This design was run with a modified .lib file in place of the original IHP SG13G2 PDK's. Gate delays, capacitances and power were changed (see the excerpt below), so these are not the results of the original IHP SG13G2. The PDK's .lef, .gds and wire RC files are unchanged.

## config.mk

```make
export PLATFORM = ihp-sg13g2
export DESIGN_NAME = vga_timing_gen
export DESIGN_NICKNAME = d
export VERILOG_FILES = /design/src/rtl/vga_timing_gen.sv
export SDC_FILE = /design/constraint.sdc
export NUM_CORES = 1
export LEC_CHECK = 0
export BUFFER_PORTS_ARGS = -buffer_cell sg13g2_buf_4
export CORE_AREA = 20 20 104 107
export CTS_BUF_LIST = sg13g2_buf_4 sg13g2_buf_8
export CTS_CLUSTER_DIAMETER = 150
export DETAILED_ROUTE_END_ITERATION = 12
export DIE_AREA = 0 0 124 127
export LIB_FILES = /design/modified/sg13g2_stdcell_typ_1p20V_25C.lib
export PLACE_DENSITY = 0.83
export SLEW_MARGIN = 20
export SYNTH_ARGS = -nofsm -noshare
export SYNTH_HDL_FRONTEND = slang
export SYNTH_SLANG_ARGS = --single-unit
```

## constraint.sdc

```tcl
create_clock -name vga_clk -period 1.6 [get_ports vga_clk]
set_input_delay 0.16 -clock vga_clk [delete_from_list [all_inputs] [get_ports vga_clk]]
set_output_delay 0.16 -clock vga_clk [all_outputs]
set_load 0.05 [all_outputs]
```

## src/rtl/vga_timing_gen.sv

```systemverilog
// -----------------------------------------------------------------------------
// vga_timing_gen
//   Pixel-clock VGA timing generator (640x480@60 with default parameters).
//   Two free-running counters walk the full raster.  Every output is a
//   registered decode of the counters, so all outputs share one cycle of
//   latency and stay mutually aligned.
//
//   Optional feature, enabled by defining SPRITE_WINDOW_EN:
//     a sprite window decode that produces sprite_on / sprite_addr.  The
//     window origin is shadowed once per frame, when the counters sit at
//     (0,0), so a sprite never tears mid-frame.
//
// Ports
//   vga_clk      in   1   pixel clock, all logic on rising edge
//   reset        in   1   synchronous, active-high
//   spr_x_in     in   10  sprite origin X          (SPRITE_WINDOW_EN)
//   spr_y_in     in   10  sprite origin Y          (SPRITE_WINDOW_EN)
//   sprite_on    out  1   pixel inside window      (SPRITE_WINDOW_EN)
//   sprite_addr  out  11  sprite ROM address       (SPRITE_WINDOW_EN)
//   DrawX        out  10  pixel column 0..H_TOT-1
//   DrawY        out  10  line 0..V_TOT-1
//   hs           out  1   horizontal sync, active-low
//   vs           out  1   vertical sync, active-low
//   blank        out  1   1 = visible region
//   frame_start  out  1   1-cycle pulse while outputs show (0,0)
// -----------------------------------------------------------------------------
module vga_timing_gen #(
   parameter int H_VISIBLE = 640,
   parameter int H_FP      = 16,
   parameter int H_SYNC    = 96,
   parameter int H_BP      = 48,
   parameter int V_VISIBLE = 480,
   parameter int V_FP      = 10,
   parameter int V_SYNC    = 2,
   parameter int V_BP      = 33
`ifdef SPRITE_WINDOW_EN
   ,
   parameter int SPR_W     = 21,
   parameter int SPR_H     = 45
`endif
) (
   input  logic        vga_clk,
   input  logic        reset,
`ifdef SPRITE_WINDOW_EN
   input  logic [9:0]  spr_x_in,
   input  logic [9:0]  spr_y_in,
   output logic        sprite_on,
   output logic [10:0] sprite_addr,
`endif
   output logic [9:0]  DrawX,
   output logic [9:0]  DrawY,
   output logic        hs,
   output logic        vs,
   output logic        blank,
   output logic        frame_start
);

   localparam int H_TOT = H_VISIBLE + H_FP + H_SYNC + H_BP;
   localparam int V_TOT = V_VISIBLE + V_FP + V_SYNC + V_BP;

   localparam logic [9:0] H_LAST     = 10'(H_TOT - 1);
   localparam logic [9:0] V_LAST     = 10'(V_TOT - 1);
   localparam logic [9:0] H_VIS_END  = 10'(H_VISIBLE);
   localparam logic [9:0] V_VIS_END  = 10'(V_VISIBLE);
   localparam logic [9:0] HS_BEGIN   = 10'(H_VISIBLE + H_FP);
   localparam logic [9:0] HS_END     = 10'(H_VISIBLE + H_FP + H_SYNC);
   localparam logic [9:0] VS_BEGIN   = 10'(V_VISIBLE + V_FP);
   localparam logic [9:0] VS_END     = 10'(V_VISIBLE + V_FP + V_SYNC);

   // raster counters
   logic [9:0] h_cnt_q, h_cnt_d;
   logic [9:0] v_cnt_q, v_cnt_d;
   logic       h_wrap;
   logic       at_origin;

   // registered timing outputs
   logic [9:0] draw_x_q, draw_x_d;
   logic [9:0] draw_y_q, draw_y_d;
   logic       hs_q, hs_d;
   logic       vs_q, vs_d;
   logic       blank_q, blank_d;
   logic       frame_start_q, frame_start_d;

   // -------------------------------------------------------------------------
   // Counter next-state
   // -------------------------------------------------------------------------
   always_comb begin
      h_wrap    = (h_cnt_q == H_LAST);
      at_origin = (h_cnt_q == 10'd0) && (v_cnt_q == 10'd0);

      h_cnt_d = h_cnt_q + 10'd1;
      v_cnt_d = v_cnt_q;
      if (h_wrap) begin
         h_cnt_d = 10'd0;
         if (v_cnt_q == V_LAST) begin
            v_cnt_d = 10'd0;
         end else begin
            v_cnt_d = v_cnt_q + 10'd1;
         end
      end
   end

   // -------------------------------------------------------------------------
   // Timing decode of the current counter position
   // -------------------------------------------------------------------------
   always_comb begin
      draw_x_d      = h_cnt_q;
      draw_y_d      = v_cnt_q;
      blank_d       = (h_cnt_q < H_VIS_END) && (v_cnt_q < V_VIS_END);
      hs_d          = !((h_cnt_q >= HS_BEGIN) && (h_cnt_q < HS_END));
      vs_d          = !((v_cnt_q >= VS_BEGIN) && (v_cnt_q < VS_END));
      frame_start_d = at_origin;
   end

   always_ff @(posedge vga_clk) begin
      if (reset) begin
         h_cnt_q       <= 10'd0;
         v_cnt_q       <= 10'd0;
         draw_x_q      <= 10'd0;
         draw_y_q      <= 10'd0;
         hs_q          <= 1'b1;
         vs_q          <= 1'b1;
         blank_q       <= 1'b0;
         frame_start_q <= 1'b0;
      end else begin
         h_cnt_q       <= h_cnt_d;
         v_cnt_q       <= v_cnt_d;
         draw_x_q      <= draw_x_d;
         draw_y_q      <= draw_y_d;
         hs_q          <= hs_d;
         vs_q          <= vs_d;
         blank_q       <= blank_d;
         frame_start_q <= frame_start_d;
      end
   end

   assign DrawX       = draw_x_q;
   assign DrawY       = draw_y_q;
   assign hs          = hs_q;
   assign vs          = vs_q;
   assign blank       = blank_q;
   assign frame_start = frame_start_q;

`ifdef SPRITE_WINDOW_EN
   // -------------------------------------------------------------------------
   // Sprite window
   // -------------------------------------------------------------------------
   localparam logic [10:0] SPR_W11 = 11'(SPR_W);
   localparam logic [10:0] SPR_H11 = 11'(SPR_H);

   logic [9:0]  ox_q, ox_d;
   logic [9:0]  oy_q, oy_d;
   logic [10:0] x_ext, y_ext, ox_ext, oy_ext;
   logic [10:0] dx, dy;
   logic        in_x, in_y;
   logic        sprite_on_q, sprite_on_d;
   logic [10:0] sprite_addr_q, sprite_addr_d;

   // The origin used for decode is the one being captured at (0,0), so the
   // whole frame, including its first pixel, sees one consistent origin.
   always_comb begin
      ox_d = ox_q;
      oy_d = oy_q;
      if (at_origin) begin
         ox_d = spr_x_in;
         oy_d = spr_y_in;
      end
   end

   // 11-bit compares keep ox+SPR_W from wrapping for windows near the edge.
   always_comb begin
      x_ext  = {1'b0, h_cnt_q};
      y_ext  = {1'b0, v_cnt_q};
      ox_ext = {1'b0, ox_d};
      oy_ext = {1'b0, oy_d};
      dx     = x_ext - ox_ext;
      dy     = y_ext - oy_ext;
      in_x   = (x_ext >= ox_ext) && (x_ext < (ox_ext + SPR_W11));
      in_y   = (y_ext >= oy_ext) && (y_ext < (oy_ext + SPR_H11));

      sprite_on_d   = blank_d && in_x && in_y;
      sprite_addr_d = 11'd0;
      if (sprite_on_d) begin
         sprite_addr_d = (dy * SPR_W11) + dx;
      end
   end

   always_ff @(posedge vga_clk) begin
      if (reset) begin
         ox_q          <= 10'd0;
         oy_q          <= 10'd0;
         sprite_on_q   <= 1'b0;
         sprite_addr_q <= 11'd0;
      end else begin
         ox_q          <= ox_d;
         oy_q          <= oy_d;
         sprite_on_q   <= sprite_on_d;
         sprite_addr_q <= sprite_addr_d;
      end
   end

   assign sprite_on   = sprite_on_q;
   assign sprite_addr = sprite_addr_q;
`endif

endmodule

```

## ihp-sg13g2_excerpts/config.mk

```make
# From ihp-sg13g2/config.mk (excerpt)
# The design's config.mk overrides what is set with ?=.
export DONT_USE_CELLS += \
sg13g2_lgcp_1 \
sg13g2_sighold \
sg13g2_slgcp_1 \
sg13g2_dfrbp_2
export IO_PLACER_V ?= Metal2
export IO_PLACER_H ?= Metal3
export CORE_MARGIN ?= 17.5
export PLACE_DENSITY ?= 0.65
export MIN_ROUTING_LAYER    ?= Metal2
export MAX_ROUTING_LAYER    ?= Metal5
```

## ihp-sg13g2_excerpts/tech.lef

```lef
# From ihp-sg13g2/lef/sg13g2_tech.lef (excerpt)
LAYER Metal1
  TYPE ROUTING ;
  DIRECTION HORIZONTAL ;
  PITCH 0.42 ;
  WIDTH 0.16 ;
END Metal1
LAYER Metal2
  TYPE ROUTING ;
  DIRECTION VERTICAL ;
  PITCH 0.48 ;
  WIDTH 0.20 ;
END Metal2
LAYER Metal3
  TYPE ROUTING ;
  DIRECTION HORIZONTAL ;
  PITCH 0.42 ;
  WIDTH 0.20 ;
END Metal3
LAYER Metal4
  TYPE ROUTING ;
  DIRECTION VERTICAL ;
  PITCH 0.48 ;
  WIDTH 0.20 ;
END Metal4
LAYER Metal5
  TYPE ROUTING ;
  DIRECTION HORIZONTAL ;
  PITCH 0.42 ;
  WIDTH 0.20 ;
END Metal5
# From ihp-sg13g2/lef/sg13g2_stdcell.lef (excerpt)
SITE CoreSite
  CLASS CORE ;
  SIZE 0.48 BY 3.78 ;
END CoreSite
```

## ihp-sg13g2_excerpts/setRC.tcl

```tcl
# From ihp-sg13g2/setRC.tcl (excerpt)
# kohm/um and pF/um, for estimates until the routed wires are extracted.
set_layer_rc -layer Metal2 -resistance 2.53519E-03 -capacitance 1.69121E-04
set_layer_rc -layer Metal3 -resistance 1.54329E-03 -capacitance 1.82832E-04
set_layer_rc -layer Metal4 -resistance 6.31424E-04 -capacitance 1.66454E-04
set_layer_rc -layer Metal5 -resistance 6.84051E-04 -capacitance 8.57431E-05
set_wire_rc -signal -resistance 2.07259E-03 -capacitance 1.73072E-04
set_wire_rc -clock -resistance 2.48603E-03 -capacitance 1.44812E-04
```

## ihp-sg13g2_excerpts/modified/cells.lib

```liberty
/* modified .lib (not the original values) */
/* An excerpt, not the whole library; the values are the modified ones that the flow read. Cells:
   for some kinds of gate, the type with the most total area after synthesis of the first run. Some
   cells of the worst setup path after synthesis of the first run are included. Delay tables are
   given for some arcs of that path, cut to the rows and columns near its slews and loads. The other
   tables are samples, cut to their first index points. Other cells, attributes and tables are
   omitted. */
/* /design/modified/sg13g2_stdcell_typ_1p20V_25C.lib (modified) */
library (sg13g2_stdcell_typ_1p20V_25C) {
  delay_model : table_lookup;
  capacitive_load_unit (1,pf);
  leakage_power_unit : "1pW";
  time_unit : "1ns";
  voltage_unit : "1V";
  nom_voltage : 1.2;
  power_lut_template (POWER_7x7ds1) {
    variable_1 : input_transition_time;
    variable_2 : total_output_net_capacitance;
  }
  lu_table_template (TIMING_DELAY_7x7ds1) {
    variable_1 : input_net_transition;
    variable_2 : total_output_net_capacitance;
  }
  power_lut_template (passive_POWER_7x1ds1) {
    variable_1 : input_transition_time;
  }
  cell (sg13g2_a21oi_1) {
    area : 9.072;
    cell_leakage_power : 111.043;
    pin (Y) {
      direction : "output";
      function : "!((A1*A2)+B1)";
    }
    pin (A1) {
      direction : "input";
      capacitance : 0.00244128;
    }
    pin (A2) {
      direction : "input";
      capacitance : 0.00247009;
    }
    pin (B1) {
      direction : "input";
      capacitance : 0.00233141;
    }
  }
  cell (sg13g2_a21oi_2) {
    area : 14.5152;
    pin (Y) {
      direction : "output";
      function : "!((A1*A2)+B1)";
      timing () {
        related_pin : "A2";
        timing_sense : negative_unate;
        timing_type : combinational;
        cell_rise (TIMING_DELAY_7x7ds1) {
          index_1 ("0.0186, 0.0966");
          index_2 ("0.001, 0.0468");
          values ( \
            "0.0657841, 0.239583", \
            "0.101328, 0.282324" \
          );
        }
      }
    }
    pin (A1) {
      direction : "input";
      capacitance : 0.00470856;
    }
    pin (A2) {
      direction : "input";
      capacitance : 0.00492503;
    }
    pin (B1) {
      direction : "input";
      capacitance : 0.00456849;
    }
  }
  cell (sg13g2_and4_1) {
    area : 14.5152;
    cell_leakage_power : 130.642;
    pin (X) {
      direction : "output";
      function : "(A*B*C*D)";
      timing () {
        related_pin : "A";
        timing_sense : positive_unate;
        timing_type : combinational;
        cell_rise (TIMING_DELAY_7x7ds1) {
          index_1 ("0.0186, 0.0966");
          index_2 ("0.001, 0.0234");
          values ( \
            "0.13654, 0.23598", \
            "0.172632, 0.272896" \
          );
        }
      }
    }
    pin (A) {
      direction : "input";
      capacitance : 0.00168254;
    }
    pin (B) {
      direction : "input";
      capacitance : 0.00177201;
    }
    pin (C) {
      direction : "input";
      capacitance : 0.00176874;
    }
    pin (D) {
      direction : "input";
      capacitance : 0.0017744;
    }
  }
  cell (sg13g2_buf_16) {
    area : 45.36;
    pin (X) {
      direction : "output";
      function : "A";
      timing () {
        related_pin : "A";
        timing_sense : positive_unate;
        timing_type : combinational;
        cell_fall (TIMING_DELAY_7x7ds1) {
          index_1 ("0.0186, 0.0966, 0.174");
          index_2 ("0.001, 0.3744, 0.624");
          values ( \
            "0.0946844, 0.19434, 0.247968", \
            "0.150235, 0.251832, 0.305328", \
            "0.187119, 0.291778, 0.345454" \
          );
        }
      }
    }
    pin (A) {
      direction : "input";
      capacitance : 0.0138104;
    }
  }
  cell (sg13g2_buf_4) {
    area : 14.5152;
    pin (X) {
      direction : "output";
      function : "A";
      timing () {
        related_pin : "A";
        timing_sense : positive_unate;
        timing_type : combinational;
        cell_fall (TIMING_DELAY_7x7ds1) {
          index_1 ("0.0186, 0.0966");
          index_2 ("0.001, 0.0936");
          values ( \
            "0.0936669, 0.189969", \
            "0.149768, 0.247583" \
          );
        }
      }
    }
    pin (A) {
      direction : "input";
      capacitance : 0.00299874;
    }
  }
  cell (sg13g2_buf_8) {
    area : 23.5872;
    cell_leakage_power : 547.225;
    pin (X) {
      direction : "output";
      function : "A";
      internal_power () {
        related_pin : "A";
        rise_power (POWER_7x7ds1) {
          index_1 ("0.0186, 0.0966");
          index_2 ("0.001, 0.1872");
          values ( \
            "0.0276795, 0.0308452", \
            "0.0271343, 0.0293248" \
          );
        }
      }
    }
    pin (A) {
      direction : "input";
      capacitance : 0.00693828;
    }
  }
  cell (sg13g2_dfrbpq_1) {
    area : 48.9888;
    cell_leakage_power : 730.038;
    pin (Q) {
      direction : "output";
      function : "IQ";
      timing () {
        related_pin : "CLK";
        timing_sense : non_unate;
        timing_type : rising_edge;
        cell_fall (TIMING_DELAY_7x7ds1) {
          index_1 ("0.0186, 0.0966");
          index_2 ("0.001, 0.0234");
          values ( \
            "0.149656, 0.202844", \
            "0.186137, 0.239447" \
          );
        }
      }
    }
    pin (CLK) {
      direction : "input";
      capacitance : 0.00229883;
      internal_power () {
        rise_power (passive_POWER_7x1ds1) {
          index_1 ("0.0186, 0.0966, 0.174");
          values ( \
            "0.0102735, 0.00991427, 0.00993882" \
          );
        }
      }
    }
    pin (D) {
      direction : "input";
      capacitance : 0.00117828;
    }
    pin (RESET_B) {
      direction : "input";
      capacitance : 0.00422193;
    }
    ff (IQ,IQN) {
      clear : "RESET_B'";
      clocked_on : "CLK";
      next_state : "D";
    }
  }
  cell (sg13g2_inv_1) {
    area : 5.4432;
    cell_leakage_power : 86.9444;
    pin (Y) {
      direction : "output";
      function : "!(A)";
      timing () {
        related_pin : "A";
        timing_sense : negative_unate;
        timing_type : combinational;
        cell_rise (TIMING_DELAY_7x7ds1) {
          index_1 ("0.0186, 0.0966");
          index_2 ("0.001, 0.0234, 0.039");
          values ( \
            "0.0277623, 0.114611, 0.172985", \
            "0.0537751, 0.171962, 0.232662" \
          );
        }
      }
    }
    pin (A) {
      direction : "input";
      capacitance : 0.00215059;
    }
  }
  cell (sg13g2_nand4_1) {
    area : 10.8864;
    cell_leakage_power : 132.779;
    pin (Y) {
      direction : "output";
      function : "!(A*B*C*D)";
      timing () {
        related_pin : "A";
        timing_sense : negative_unate;
        timing_type : combinational;
        cell_rise (TIMING_DELAY_7x7ds1) {
          index_1 ("0.0186, 0.0966, 0.174");
          index_2 ("0.001, 0.0234, 0.039");
          values ( \
            "0.0277995, 0.0925674, 0.136669", \
            "0.0535758, 0.136678, 0.182111", \
            "0.066373, 0.171854, 0.222354" \
          );
        }
      }
      internal_power () {
        related_pin : "D";
        rise_power (POWER_7x7ds1) {
          index_1 ("0.0186, 0.0966");
          index_2 ("0.001, 0.0234, 0.039");
          values ( \
            "0.0028481, 0.00280235, 0.00279909", \
            "0.00260136, 0.00270083, 0.0026386" \
          );
        }
      }
    }
    pin (A) {
      direction : "input";
      capacitance : 0.00281361;
    }
    pin (B) {
      direction : "input";
      capacitance : 0.00295013;
    }
    pin (C) {
      direction : "input";
      capacitance : 0.00296849;
    }
    pin (D) {
      direction : "input";
      capacitance : 0.00293935;
    }
  }
  cell (sg13g2_nor2_1) {
    area : 7.2576;
    cell_leakage_power : 63.0219;
    pin (Y) {
      direction : "output";
      function : "!(A+B)";
      timing () {
        related_pin : "A";
        timing_sense : negative_unate;
        timing_type : combinational;
        cell_rise (TIMING_DELAY_7x7ds1) {
          index_1 ("0.0186, 0.0966");
          index_2 ("0.001, 0.0234");
          values ( \
            "0.0729893, 0.300876", \
            "0.114162, 0.35503" \
          );
        }
      }
    }
    pin (A) {
      direction : "input";
      capacitance : 0.00310149;
    }
    pin (B) {
      direction : "input";
      capacitance : 0.00297744;
    }
  }
  cell (sg13g2_o21ai_1) {
    area : 9.072;
    cell_leakage_power : 129.173;
    pin (Y) {
      direction : "output";
      function : "!((A1+A2)*B1)";
      timing () {
        related_pin : "A1";
        timing_sense : negative_unate;
        timing_type : combinational;
        cell_rise (TIMING_DELAY_7x7ds1) {
          index_1 ("0.0186, 0.0966");
          index_2 ("0.001, 0.0234, 0.039");
          values ( \
            "0.078873, 0.26388, 0.390561", \
            "0.112511, 0.302118, 0.429133" \
          );
        }
      }
    }
    pin (A1) {
      direction : "input";
      capacitance : 0.00330412;
    }
    pin (A2) {
      direction : "input";
      capacitance : 0.00327379;
    }
    pin (B1) {
      direction : "input";
      capacitance : 0.00314544;
    }
  }
  cell (sg13g2_or3_1) {
    area : 12.7008;
    cell_leakage_power : 84.1269;
    pin (X) {
      direction : "output";
      function : "(A+B+C)";
      timing () {
        related_pin : "B";
        timing_sense : positive_unate;
        timing_type : combinational;
        cell_fall (TIMING_DELAY_7x7ds1) {
          index_1 ("0.0186, 0.0966");
          index_2 ("0.001, 0.0234");
          values ( \
            "0.208814, 0.331043", \
            "0.254723, 0.377389" \
          );
        }
      }
    }
    pin (A) {
      direction : "input";
      capacitance : 0.00274988;
    }
    pin (B) {
      direction : "input";
      capacitance : 0.00267929;
    }
    pin (C) {
      direction : "input";
      capacitance : 0.00254726;
    }
  }
  cell (sg13g2_or4_1) {
    area : 14.5152;
    pin (X) {
      direction : "output";
      function : "(A+B+C+D)";
      timing () {
        related_pin : "A";
        timing_sense : positive_unate;
        timing_type : combinational;
        cell_fall (TIMING_DELAY_7x7ds1) {
          index_1 ("0.0186, 0.0966");
          index_2 ("0.001, 0.0234, 0.039");
          values ( \
            "0.30371, 0.445466, 0.512399", \
            "0.346391, 0.488113, 0.556218" \
          );
        }
      }
    }
    pin (A) {
      direction : "input";
      capacitance : 0.00274312;
    }
    pin (B) {
      direction : "input";
      capacitance : 0.00264698;
    }
    pin (C) {
      direction : "input";
      capacitance : 0.00261225;
    }
    pin (D) {
      direction : "input";
      capacitance : 0.00252523;
    }
  }
  cell (sg13g2_tiehi) {
    area : 7.2576;
    cell_leakage_power : 54.0015;
    pin (L_HI) {
      direction : "output";
      function : "1";
    }
  }
  cell (sg13g2_xnor2_1) {
    area : 14.5152;
    cell_leakage_power : 206.453;
    pin (Y) {
      direction : "output";
      function : "!(A^B)";
      timing () {
        related_pin : "A";
        timing_sense : non_unate;
        timing_type : combinational;
        cell_rise (TIMING_DELAY_7x7ds1) {
          index_1 ("0.0186, 0.0966, 0.174");
          index_2 ("0.001, 0.0234, 0.039");
          values ( \
            "0.0609236, 0.208785, 0.309509", \
            "0.0917703, 0.244813, 0.345944", \
            "0.110933, 0.275931, 0.377936" \
          );
        }
      }
    }
    pin (A) {
      direction : "input";
      capacitance : 0.00387904;
    }
    pin (B) {
      direction : "input";
      capacitance : 0.00351093;
    }
  }
}
```

# results with the modified .lib
# After elaboration in Yosys (flattened, before gate mapping)

Cells that the tools add are included.

Flip-flop bits (word level): 44
Input port bits: 2
Output and inout port bits: 24
Logic and storage cells: 28

$add $sub $neg: 2
$lt $le $gt $ge: 6
Equal/unequal tests: 2
Mux-type cells: 1
Reduce and logical (&&, ||, !) cells: 9

Operators with widths:

| cell                                                               | count |
|---|---|
| adder 10 x 1 -> 10 bit, second input constant                      | 2 |
| equality test 10 bit, second input constant                        | 2 |
| zero test 10 bit                                                   | 2 |
| less-than comparator 10 bit, second input constant                 | 2 |
| less-than comparator 10 x 9 -> 1 bit, second input constant        | 2 |
| greater-or-equal comparator 10 bit, second input constant          | 1 |
| greater-or-equal comparator 10 x 9 -> 1 bit, second input constant | 1 |
| two-way mux 10 bit                                                 | 1 |
| logical AND 1 bit                                                  | 4 |
| zero test 1 bit                                                    | 2 |
| OR reduction 2 bit                                                 | 1 |

# Logic depth before layout (Yosys ltp)

Gate-level depths: netlist of the first run.

Depth in word-level cells: 3
Gate-level depth with buffers: 7
Mapped depth without buffers: 4

# Worst setup path before layout of the first run

Ideal clock, no wire load.

Path kind: reg-to-reg
From: reg h_cnt_q[6] (netlist: draw_x_d[6])
To: reg v_cnt_q[8] (netlist: draw_y_d[8])
Setup time: 0.120 ns
Arrival time: 1.392 ns
Required time: 1.480 ns
Setup slack: 0.088 ns
Cell stages (with the launch flop): 7
Path buffers: 2
Period minus slack after synthesis: 1.512 ns
Path through: dfrbpq_1 > buf_16 > or3_1 > or4_1 > buf_4 > or3_1 > a21oi_2

Longest elaborated chain between the ends: 1

Ends and longest elaborated chain:

| element                  | line | source |
|---|---|---|
| start: declaration       | 71   | `logic [9:0] h_cnt_q, h_cnt_d;` |
| start signal: assignment | 126  | `h_cnt_q <= h_cnt_d;` |
| equality test 10 bit     | 88   | `h_wrap = (h_cnt_q == H_LAST);` |
| end signal: assignment   | 127  | `v_cnt_q <= v_cnt_d;` |
| end: declaration         | 72   | `logic [9:0] v_cnt_q, v_cnt_d;` |

Every way passes these cells.
A chain may end at the register's enable or synchronous reset.

# Final worst setup path of the first run

From: reg h_cnt_q[0] (netlist: draw_x_d[0])
To: reg v_cnt_q[8] (netlist: draw_y_d[8])

The elaborated chain is that of the path after synthesis.

# Cells and area after synthesis of the first run, for the excerpt's cell types

Instances and area:

| library cell                  | count | total area (sq um) |
|---|---|---|
| dfrbpq_1                      | 44    | 2155.5 |
| nand4_1                       | 15    | 163.3 |
| buf_8                         | 6     | 141.5 |
| nor2_1                        | 19    | 137.9 |
| o21ai_1                       | 9     | 81.6 |
| a21oi_1                       | 8     | 72.6 |
| xnor2_1                       | 5     | 72.6 |
| or3_1                         | 4     | 50.8 |
| inv_1                         | 9     | 49.0 |
| buf_16                        | 1     | 45.4 |
| and4_1                        | 3     | 43.5 |
| buf_4                         | 3     | 43.5 |
| a21oi_2                       | 2     | 29.0 |
| or4_1                         | 2     | 29.0 |
| tiehi                         | 1     | 7.3 |
| types not in the excerpt (16) | 53    | 526.1 |
| all cells                     | 184   | 3648.7 |

# Slew, load and delay along the worst setup path after synthesis of the first run

Ideal clock, no wire load.

Path kind: reg-to-reg
Launch clock arrival: 0.0000 ns

Arcs:

| library cell | arc    | transitions | slew at the input (ns) | output load (pF) | cell delay (ns) | arrival at the output (ns) |
|---|---|---|---|---|---|---|
| dfrbpq_1     | CLK->Q | rise->fall  | 0.0000                 | 0.0136           | 0.1708          | 0.1708 |
| buf_16       | A->X   | fall->fall  | 0.0490                 | 0.0259           | 0.1230          | 0.2939 |
| or3_1        | B->X   | fall->fall  | 0.0328                 | 0.0087           | 0.2591          | 0.5529 |
| or4_1        | A->X   | fall->fall  | 0.0839                 | 0.0029           | 0.3513          | 0.9042 |
| buf_4        | A->X   | fall->fall  | 0.0702                 | 0.0212           | 0.1520          | 1.0562 |
| or3_1        | B->X   | fall->fall  | 0.0490                 | 0.0048           | 0.2478          | 1.3040 |
| a21oi_2      | A2->Y  | fall->rise  | 0.0662                 | 0.0012           | 0.0881          | 1.3921 |

Arrival time: 1.3921 ns
Required time: 1.4797 ns
Setup slack: 0.0876 ns

# results with the modified .lib
==> metrics.txt, run 1 <==
simple-gate share of the synthesized area 22.77%; largest net degree at the start of global routing 9; first-pass GRT wire length 8496 um; Main synth FF type dfrbpq_1; clk slew on worst S/H paths 0.06 ns; peak supply drop 0.004115 V; largest family of logic cells by synthesized area simple AND/OR/NAND/NOR gates; worst-case clock skew 0.003598 ns; Seq cells post-synth 44; Slew HR 82.40%; max layer used Metal4; sequential fraction of the synthesis area 59.08%; Ports 26; Final Hold Vio Count 0; total clock sinks 44; # hold bufs at CTS 0; area leader, netlist dfrbpq_1; Yosys warnings 1; Metal2 wire length 2780 um; remaining antenna violation count 0; fin. max-slew vios 0; unrepaired setup endpoints after global routing false; global route total overflow 0; H-tree lvl count 3; Final Setup Violations 0; cts bufs inserted 9; Gate Count Post-Synth 184; fin area 4340 um2; height of the die 127 um; status finished clean; Setup crit start kind flop; Metal3 routed WL 2217 um; GRT Total Usage 4.821%; Initial DRT Pass Iterations 4; commonest non-fill, non-tap cells in the layout 44 x dfrbpq_1, 44 x tiehi, 34 x buf_4, 19 x nor2_1, 17 x buf_1; max cap viols 0; vias 1377; final critical-path required period 1.493 ns; Taps Inserted 0; die width 124 um; Iteration-0 DRC Markers 39; number of global-route vias before repair 1389; Metal4 WL 114 um; CP Cell Sequence nand4_1 > or4_1 > buf_2 > o21ai_1 > a21oi_2; P_leak 179.6 nW; XOR/XNOR share of the synthesized area 3.580%; Worst path top cell family by delay simple AND/OR/NAND/NOR gates; Max FO, Critical Path 8; Clock Tree Buf Depth 2; WL/cell 19.08 um; Area Overhead vs Synth 18.95%; multi-input gate area in the final layout 1168 um2; HPWL Detailed 4059 um; worst skew pair latency 0.34 ns; fraction of layout instances using a drive strength above 1 14.55%; final net count 268; critical path's largest stage delay 0.48 ns; Compound-Gate Fraction of Synth Area 5.668%; Synth cell types 31; Storage cell area 2156 um2; WL final 5113 um; Slowest cell on crit path or4_1; diode count 0; post-placement cell area 4179 um2; multiplexer area fraction after synthesis 0%; root buffer cell buf_4; GPL Wtd Cong 0.4774; Initial Utilization 52.53%; Pwr per Cell Area 414.1 nW/um2; Max Clock Freq 0.6698 GHz; CORE AREA 6946 um2; Rows 22; top cells by area, synth dfrbpq_1 59%, nand4_1 4.5%, buf_8 3.9%; crit end category flop; CTS tree built; post-synthesis instance area 3649 um2; Tcrit/Tclk final 93.31%; Tightest Pin Transition 0.4412 ns; HP Class in -> reg; hold_ws 0.05701 ns; Via density 5.138; initial antenna violation count 0; WP data arrival 1.71 ns; PortBufs 25; die area 15750 um2; synthesized area per cell 19.83 um2; required time of the critical path 1.81 ns; critical path class reg -> reg; max-fanout violation count 0; FILL cells 360; WP buf/inv 1; top-area cell type share of the netlist area 59.08%; setup TNS 0 ns; drt drc 0
path summary, 6_finish.rpt:
check / slack [ns] / end / depth (start not counted) / startpoint
setup / recovery: 0.11 / draw_y_d[8] / 5 / draw_x_d[0]
hold / removal: 0.06 / draw_y_d[4] / 2 / reset
setup reg to reg: 0.11 / draw_y_d[8] / 5 / draw_x_d[0]
hold reg to reg: 0.36 / draw_y_d[8] / 2 / draw_y_d[8]
registers in the layout, summed over array words and instances (netlist names):
register / cells
frame_start: 1
vs: 1
blank: 1
draw_x_d: 10
DrawX: 10
draw_y_d: 10
hs: 1
DrawY: 10
per-stage QoR:
stage | worst slack [ns] | total power [mW] | util, % | instances
after floorplan | 0.08765 | 1.452 | - | 227
after global placement | 0.07909 | 1.462 | 60.16 | 254
after detailed placement | 0.03030 | 1.463 | 60.16 | 254
after CTS | 0.01443 | 1.814 | 62.36 | 267
after global routing | 0.009497 | 1.862 | 62.49 | 268
final | 0.1070 | 1.797 | 62.49 | 268
worst register-to-register path, delay by kind of cell, from the launching register on:
family          cells  stage delay [ns]
simple gates        2             0.70
flops               1             0.26
compound gates      2             0.22
buf+inv             1             0.20
Yosys cell counts, drive strengths merged, types with 3 or more instances:
cell type,count
nand3,5
dfrbpq,44
nor2b,14
nor3,4
a21oi,10
nor2,19
xor2,4
nand2,7
buf,15
nor4,5
or3,4
o21ai,9
xnor2,5
nand4,15
and4,3
inv,9
and2,3
repair_timing:
| item | in CTS | in global routing |
|---|---|---|
| gates resized for setup | 0 | 1 |
| hold endpoints to repair | 0 | 0 |
| setup endpoints to repair | 0 | 4 |
| setup buffers | 0 | 1 |
power by group:
part,internal (mW),switching (mW),total (mW)
Combinational,0.0134,0.0385,0.0519
Sequential,1.38,0.00705,1.39
Clock,0.158,0.200,0.358
final cells by class:
type	count	share of cell area, %
Multi-Input combinational cell	115	26.92
Clock inverter	4	0.5017
Tie cell	44	7.358
Inverter	9	1.129
Sequential cell	44	49.67
Timing Repair Buffer	43	11.41
Clock buffer	9	3.010
per-layer routing:
metal	up-vias	global-route usage [%]
Metal1	786	-
Metal2	582	12.31
Metal3	9	7.624
Metal4	0	0
Metal5	-	0
logic make-up (layout without fill, tap and decap cells):
group | Yosys count | in the layout
AO/OA/AOI/OAI | 21 | 21
XOR/XNOR | 9 | 9
buffers and inverters | 24 | 65
flip-flops | 44 | 44
other | 1 | 44
AND/OR/NAND/NOR | 85 | 85
Note: power is estimated with default switching activity, not from simulation.
==> run 2: changes to the inputs <==
--- a/config.mk
+++ b/config.mk
@@ -6,13 +6,15 @@
 export NUM_CORES = 1
 export LEC_CHECK = 0
 export BUFFER_PORTS_ARGS = -buffer_cell sg13g2_buf_4
-export CORE_AREA = 20 20 104 107
+export CELL_PAD_IN_SITES_DETAIL_PLACEMENT = 1
+export CELL_PAD_IN_SITES_GLOBAL_PLACEMENT = 2
+export CORE_AREA = 20 20 121 124
 export CTS_BUF_LIST = sg13g2_buf_4 sg13g2_buf_8
 export CTS_CLUSTER_DIAMETER = 150
 export DETAILED_ROUTE_END_ITERATION = 12
-export DIE_AREA = 0 0 124 127
+export DIE_AREA = 0 0 141 144
 export LIB_FILES = /design/modified/sg13g2_stdcell_typ_1p20V_25C.lib
-export PLACE_DENSITY = 0.83
+export PLACE_DENSITY = 0.82
 export SLEW_MARGIN = 20
 export SYNTH_ARGS = -nofsm -noshare
 export SYNTH_HDL_FRONTEND = slang
# results with the modified .lib
==> run 2 against run 1 <==
Die area is 29% higher. Via count up 4.4%. Critical path depth did not move. Combinational power is 6.6% higher. First-iteration DRC count fell by 36%. Worst hold slack gained 0.30 ns. Sequential power about the same. Critical endpoint is now draw_y_d[6]. Largest power group unchanged. Highest routed layer is now Metal5.
==> metrics.txt, run 2 (same netlist as run 1, synthesis figures left out) <==
unrepaired setup endpoints after global routing false; fin. max-slew vios 0; peak supply drop 0.008147 V; fraction of layout instances using a drive strength above 1 14.39%; GRT Total Usage 4.181%; CORE AREA 9907 um2; clk slew on worst S/H paths 0.07 ns; CP Cell Sequence nand4_1 > or4_1 > buf_1 > o21ai_1 > a21oi_1; hold path endpoint draw_y_d[2]; PortBufs 25; setup TNS 0 ns; die area 20300 um2; Max FO, Critical Path 5; largest net degree at the start of global routing 9; Initial Utilization 36.83%; GPL Wtd Cong 0.4580; Pwr per Cell Area 415.0 nW/um2; Tcrit/Tclk final 93.10%; Taps Inserted 0; number of global-route vias before repair 1568; r2r endpoint draw_y_d[6]; HP Class reg -> reg; Post-Layout Cell Count 271; required time of the critical path 1.82 ns; max-fanout violation count 0; Hold Startpoint draw_y_d[2]; global route total overflow 0; Setup crit start kind flop; worst-case clock skew 0.01271 ns; hold_ws 0.3594 ns; final net count 271; vias 1438; Final Hold Vio Count 0; Iteration-0 DRC Markers 25; status finished clean; dpl cells 257; WL/cell 21.31 um; Area Overhead vs Synth 19.79%; Slowest cell on crit path or4_1; CTS tree built; Clock Tree Buf Depth 2; Initial DRT Pass Iterations 4; pre-CTS setup slack 0.09064 ns; FILL cells 698; Via density 5.306; Max Clock Freq 0.6713 GHz; HPWL Detailed 4453 um; drt drc 0; final worst slack 0.1104 ns; reg2reg start draw_y_d[1]; Storage cell area 2156 um2; Slew HR 83.07%; cts bufs inserted 9; Ports 26; H-tree lvl count 3; total power 1.814 mW; remaining antenna violation count 0; WL final 5774 um; Hold Path Stages 2; worst skew pair latency 0.36 ns; diode count 0; Rows 26; Tightest Pin Transition 0.4245 ns; final critical-path required period 1.490 ns; critical path class reg -> reg; Final Setup Violations 0; crit end category flop; initial antenna violation count 0; critical path's largest stage delay 0.48 ns; total clock sinks 44; die width 141 um; max cap viols 0; commonest non-fill, non-tap cells in the layout 44 x dfrbpq_1, 44 x tiehi, 34 x buf_4, 19 x nor2_1, 19 x buf_1; root buffer cell buf_4; P_leak 322.9 nW; r2r setup slk 0.11 ns; multi-input gate area in the final layout 1168 um2; WP data arrival 1.71 ns; first-pass GRT wire length 9432 um; height of the die 144 um; cells on worst reg2reg path 5
[run 2: through the flow]
step / instance area (um2) / util [%]
3_5_place_dp: 4202 / 42.42
2_1_floorplan: 3961 / -
6_report: 4371 / 44.12
5_1_grt: 4371 / 44.12
4_1_cts: 4371 / 44.12
3_3_place_gp: 4202 / 42.42
[run 2: routing by layer]
| layer | vias up | wire length (um) | GRT usage (%) |
|---|---|---|---|
| Metal1 | 791 | - | - |
| Metal2 | 633 | 3017 | 10.36 |
| Metal3 | 12 | 2699 | 6.738 |
| Metal4 | 2 | 47 | 0 |
| Metal5 | - | 9 | 0 |
[run 2: timing repair]
item,4_1_cts,5_1_grt
resized for setup,0,0
setup endpoints to repair,0,5
hold buffers,1,0
endpoints found under the hold margin,1,0
setup buffers,0,0
[run 2: area by class of cell]
cell class / instances / share of cell area, %
clock inverter: 4 / 0.4981
clock buffer: 9 / 2.989
inverter: 9 / 1.121
timing repair buffer: 46 / 12.04
multi-input combinational: 115 / 26.73
sequential: 44 / 49.32
tie: 44 / 7.306
[run 2: critical path, delay by kind of cell, from the launching register on]
family | cells | cell delay [ns]
and+or+nand+nor | 2 | 0.68
DFF | 1 | 0.24
buffers and inverters | 1 | 0.21
AOI/OAI and AO/OA | 2 | 0.21
[run 2: how the worst max path moves through the flow]
stage | start | depth (start not counted) | slack, ns | endpoint
global route | draw_x_d[1] | 4 | 0.001 | draw_y_d[0]
detailed placement | draw_x_d[7] | 5 | 0.09 | draw_y_d[6]
global placement | draw_x_d[7] | 5 | 0.13 | draw_y_d[9]
floorplan | draw_x_d[6] | 6 | 0.09 | draw_y_d[8]
finish | draw_y_d[1] | 5 | 0.11 | draw_y_d[6]
CTS | draw_x_d[7] | 4 | 0.06 | draw_y_d[8]
[run 2: report_power, final]
part,total [mW],internal [mW],switching (mW)
Combinational,0.0553,0.0147,0.0405
Clock,0.373,0.158,0.215
Sequential,1.39,1.38,0.00634
Total,1.81,1.55,0.261
==> run 3: changes to the inputs <==
==> constraint.sdc (replaced) <==
create_clock -name vga_clk -period 1.6 [get_ports vga_clk]
set_input_delay 0.32 -clock vga_clk [delete_from_list [all_inputs] [get_ports vga_clk]]
set_output_delay 0.32 -clock vga_clk [all_outputs]
set_load 0.05 [all_outputs]
# results with the modified .lib
==> run 3 against run 2 <==
Count of clock-buffer cells in the layout stayed put. Worst setup slack worse by 0.0042 ns. Critical endpoint unchanged. Largest power group unchanged. Die area stayed put. Sequential power hardly changed. Critical path depth stayed put. Wire length hardly changed.
==> metrics.txt, run 3 (same netlist as run 1, synthesis figures left out) <==
setup TNS 0 ns; post-placement cell area 4202 um2; die area 20300 um2; WL/cell 21.40 um; unrepaired setup endpoints after global routing false; worst-case clock skew 0.01271 ns; first-pass GRT wire length 9439 um; CP Cell Sequence nand4_1 > or4_1 > buf_1 > o21ai_1 > a21oi_1; CP startpoint draw_y_d[1]; final worst slack 0.1062 ns; max-fanout violation count 0; largest net degree at the start of global routing 9; diode count 0; hold path endpoint draw_y_d[1]; post-cts resize count 0; CORE AREA 9907 um2; Hold Startpoint reset; fin. max-slew vios 0; worst skew pair latency 0.36 ns; r2r setup slk 0.11 ns; remaining antenna violation count 0; reg2reg start draw_y_d[1]; final net count 270; CTS tree built; Final Hold Vio Count 0; die width 141 um; Tightest Pin Transition 0.4245 ns; GPL Wtd Cong 0.4580; clk slew on worst S/H paths 0.07 ns; fraction of layout instances using a drive strength above 1 14.44%; critical path class reg -> reg; final critical-path required period 1.494 ns; HP Class in -> reg; crit end category flop; r2r endpoint draw_y_d[6]; H-tree lvl count 3; commonest non-fill, non-tap cells in the layout 44 x dfrbpq_1, 44 x tiehi, 34 x buf_4, 19 x nor2_1, 19 x buf_1; Slew HR 83.07%; status finished clean; Initial Utilization 36.83%; # Post-CTS Setup Buffers 0; Iteration-0 DRC Markers 32; WL final 5777 um; initial antenna violation count 0; Clock Tree Buf Depth 2; Setup crit start kind flop; HPWL Detailed 4453 um; critical path's largest stage delay 0.49 ns; Taps Inserted 0; Rows 26; total power 1.814 mW; required time of the critical path 1.82 ns; WP data arrival 1.72 ns; fin area 4355 um2; peak supply drop 0.008148 V; total clock sinks 44; cells on worst reg2reg path 5; pre-CTS setup slack 0.09064 ns; vias 1437; P_leak 323.6 nW; Slowest cell on crit path or4_1; FILL cells 698; Ports 26; Final Setup Violations 0; height of the die 144 um; # hold bufs at CTS 0; Pwr per Cell Area 416.5 nW/um2; Tcrit/Tclk final 93.36%; Area Overhead vs Synth 19.34%; hold_ws 0.1566 ns; root buffer cell buf_4; number of global-route vias before repair 1564; Hold Path Stages 2; Max Clock Freq 0.6695 GHz; drt drc 0; Initial DRT Pass Iterations 4; Via density 5.322; PortBufs 25; Max FO, Critical Path 5; cts bufs inserted 9; max cap viols 0; GRT Total Usage 4.186%; global route total overflow 0
-- run 3: layer usage --
metal | track usage (%) | wire [um]
Metal3 | 6.755 | 2703
Metal4 | 0 | 47
Metal2 | 10.36 | 3017
Metal5 | 0 | 9
-- run 3: layout make-up --
class                   count  area, um2  area share, %
clock buffers               9      130.6          3.000
multi-input cells         115       1168          26.83
tie cells                  44      319.3          7.333
clock inverters             4      21.77         0.5000
flip-flops and latches     44       2156          49.50
inverters                   9      48.99          1.125
repair buffers             45      509.8          11.71
-- run 3: worst max-delay path: cells and delay by family (launching register included) --
kind / cells / cell delay (ns)
buffers and inverters: 1 / 0.21
AO/OA/AOI/OAI: 2 / 0.21
AND/OR/NAND/NOR: 2 / 0.69
flip-flops: 1 / 0.25
-- run 3: worst max-delay path by stage --
stage / end / slack, ns
global route: draw_y_d[0] / 0.001
floorplan: draw_y_d[8] / 0.09
detailed placement: draw_y_d[6] / 0.09
finish: draw_y_d[6] / 0.11
CTS: draw_y_d[8] / 0.06
global placement: draw_y_d[9] / 0.13
-- run 3: stage by stage --
step	utilization [%]	cells
final	43.96	270
after global routing	43.96	270
after CTS	43.96	270
after detailed placement	42.42	257
after global placement	42.42	257
after floorplan	-	227
-- run 3: report_power, final --
part | switching, mW | total, mW | internal, mW
clock | 0.216 | 0.374 | 0.158
combinational | 0.0403 | 0.0541 | 0.0138
sequential | 0.00634 | 1.39 | 1.38
total | 0.262 | 1.81 | 1.55
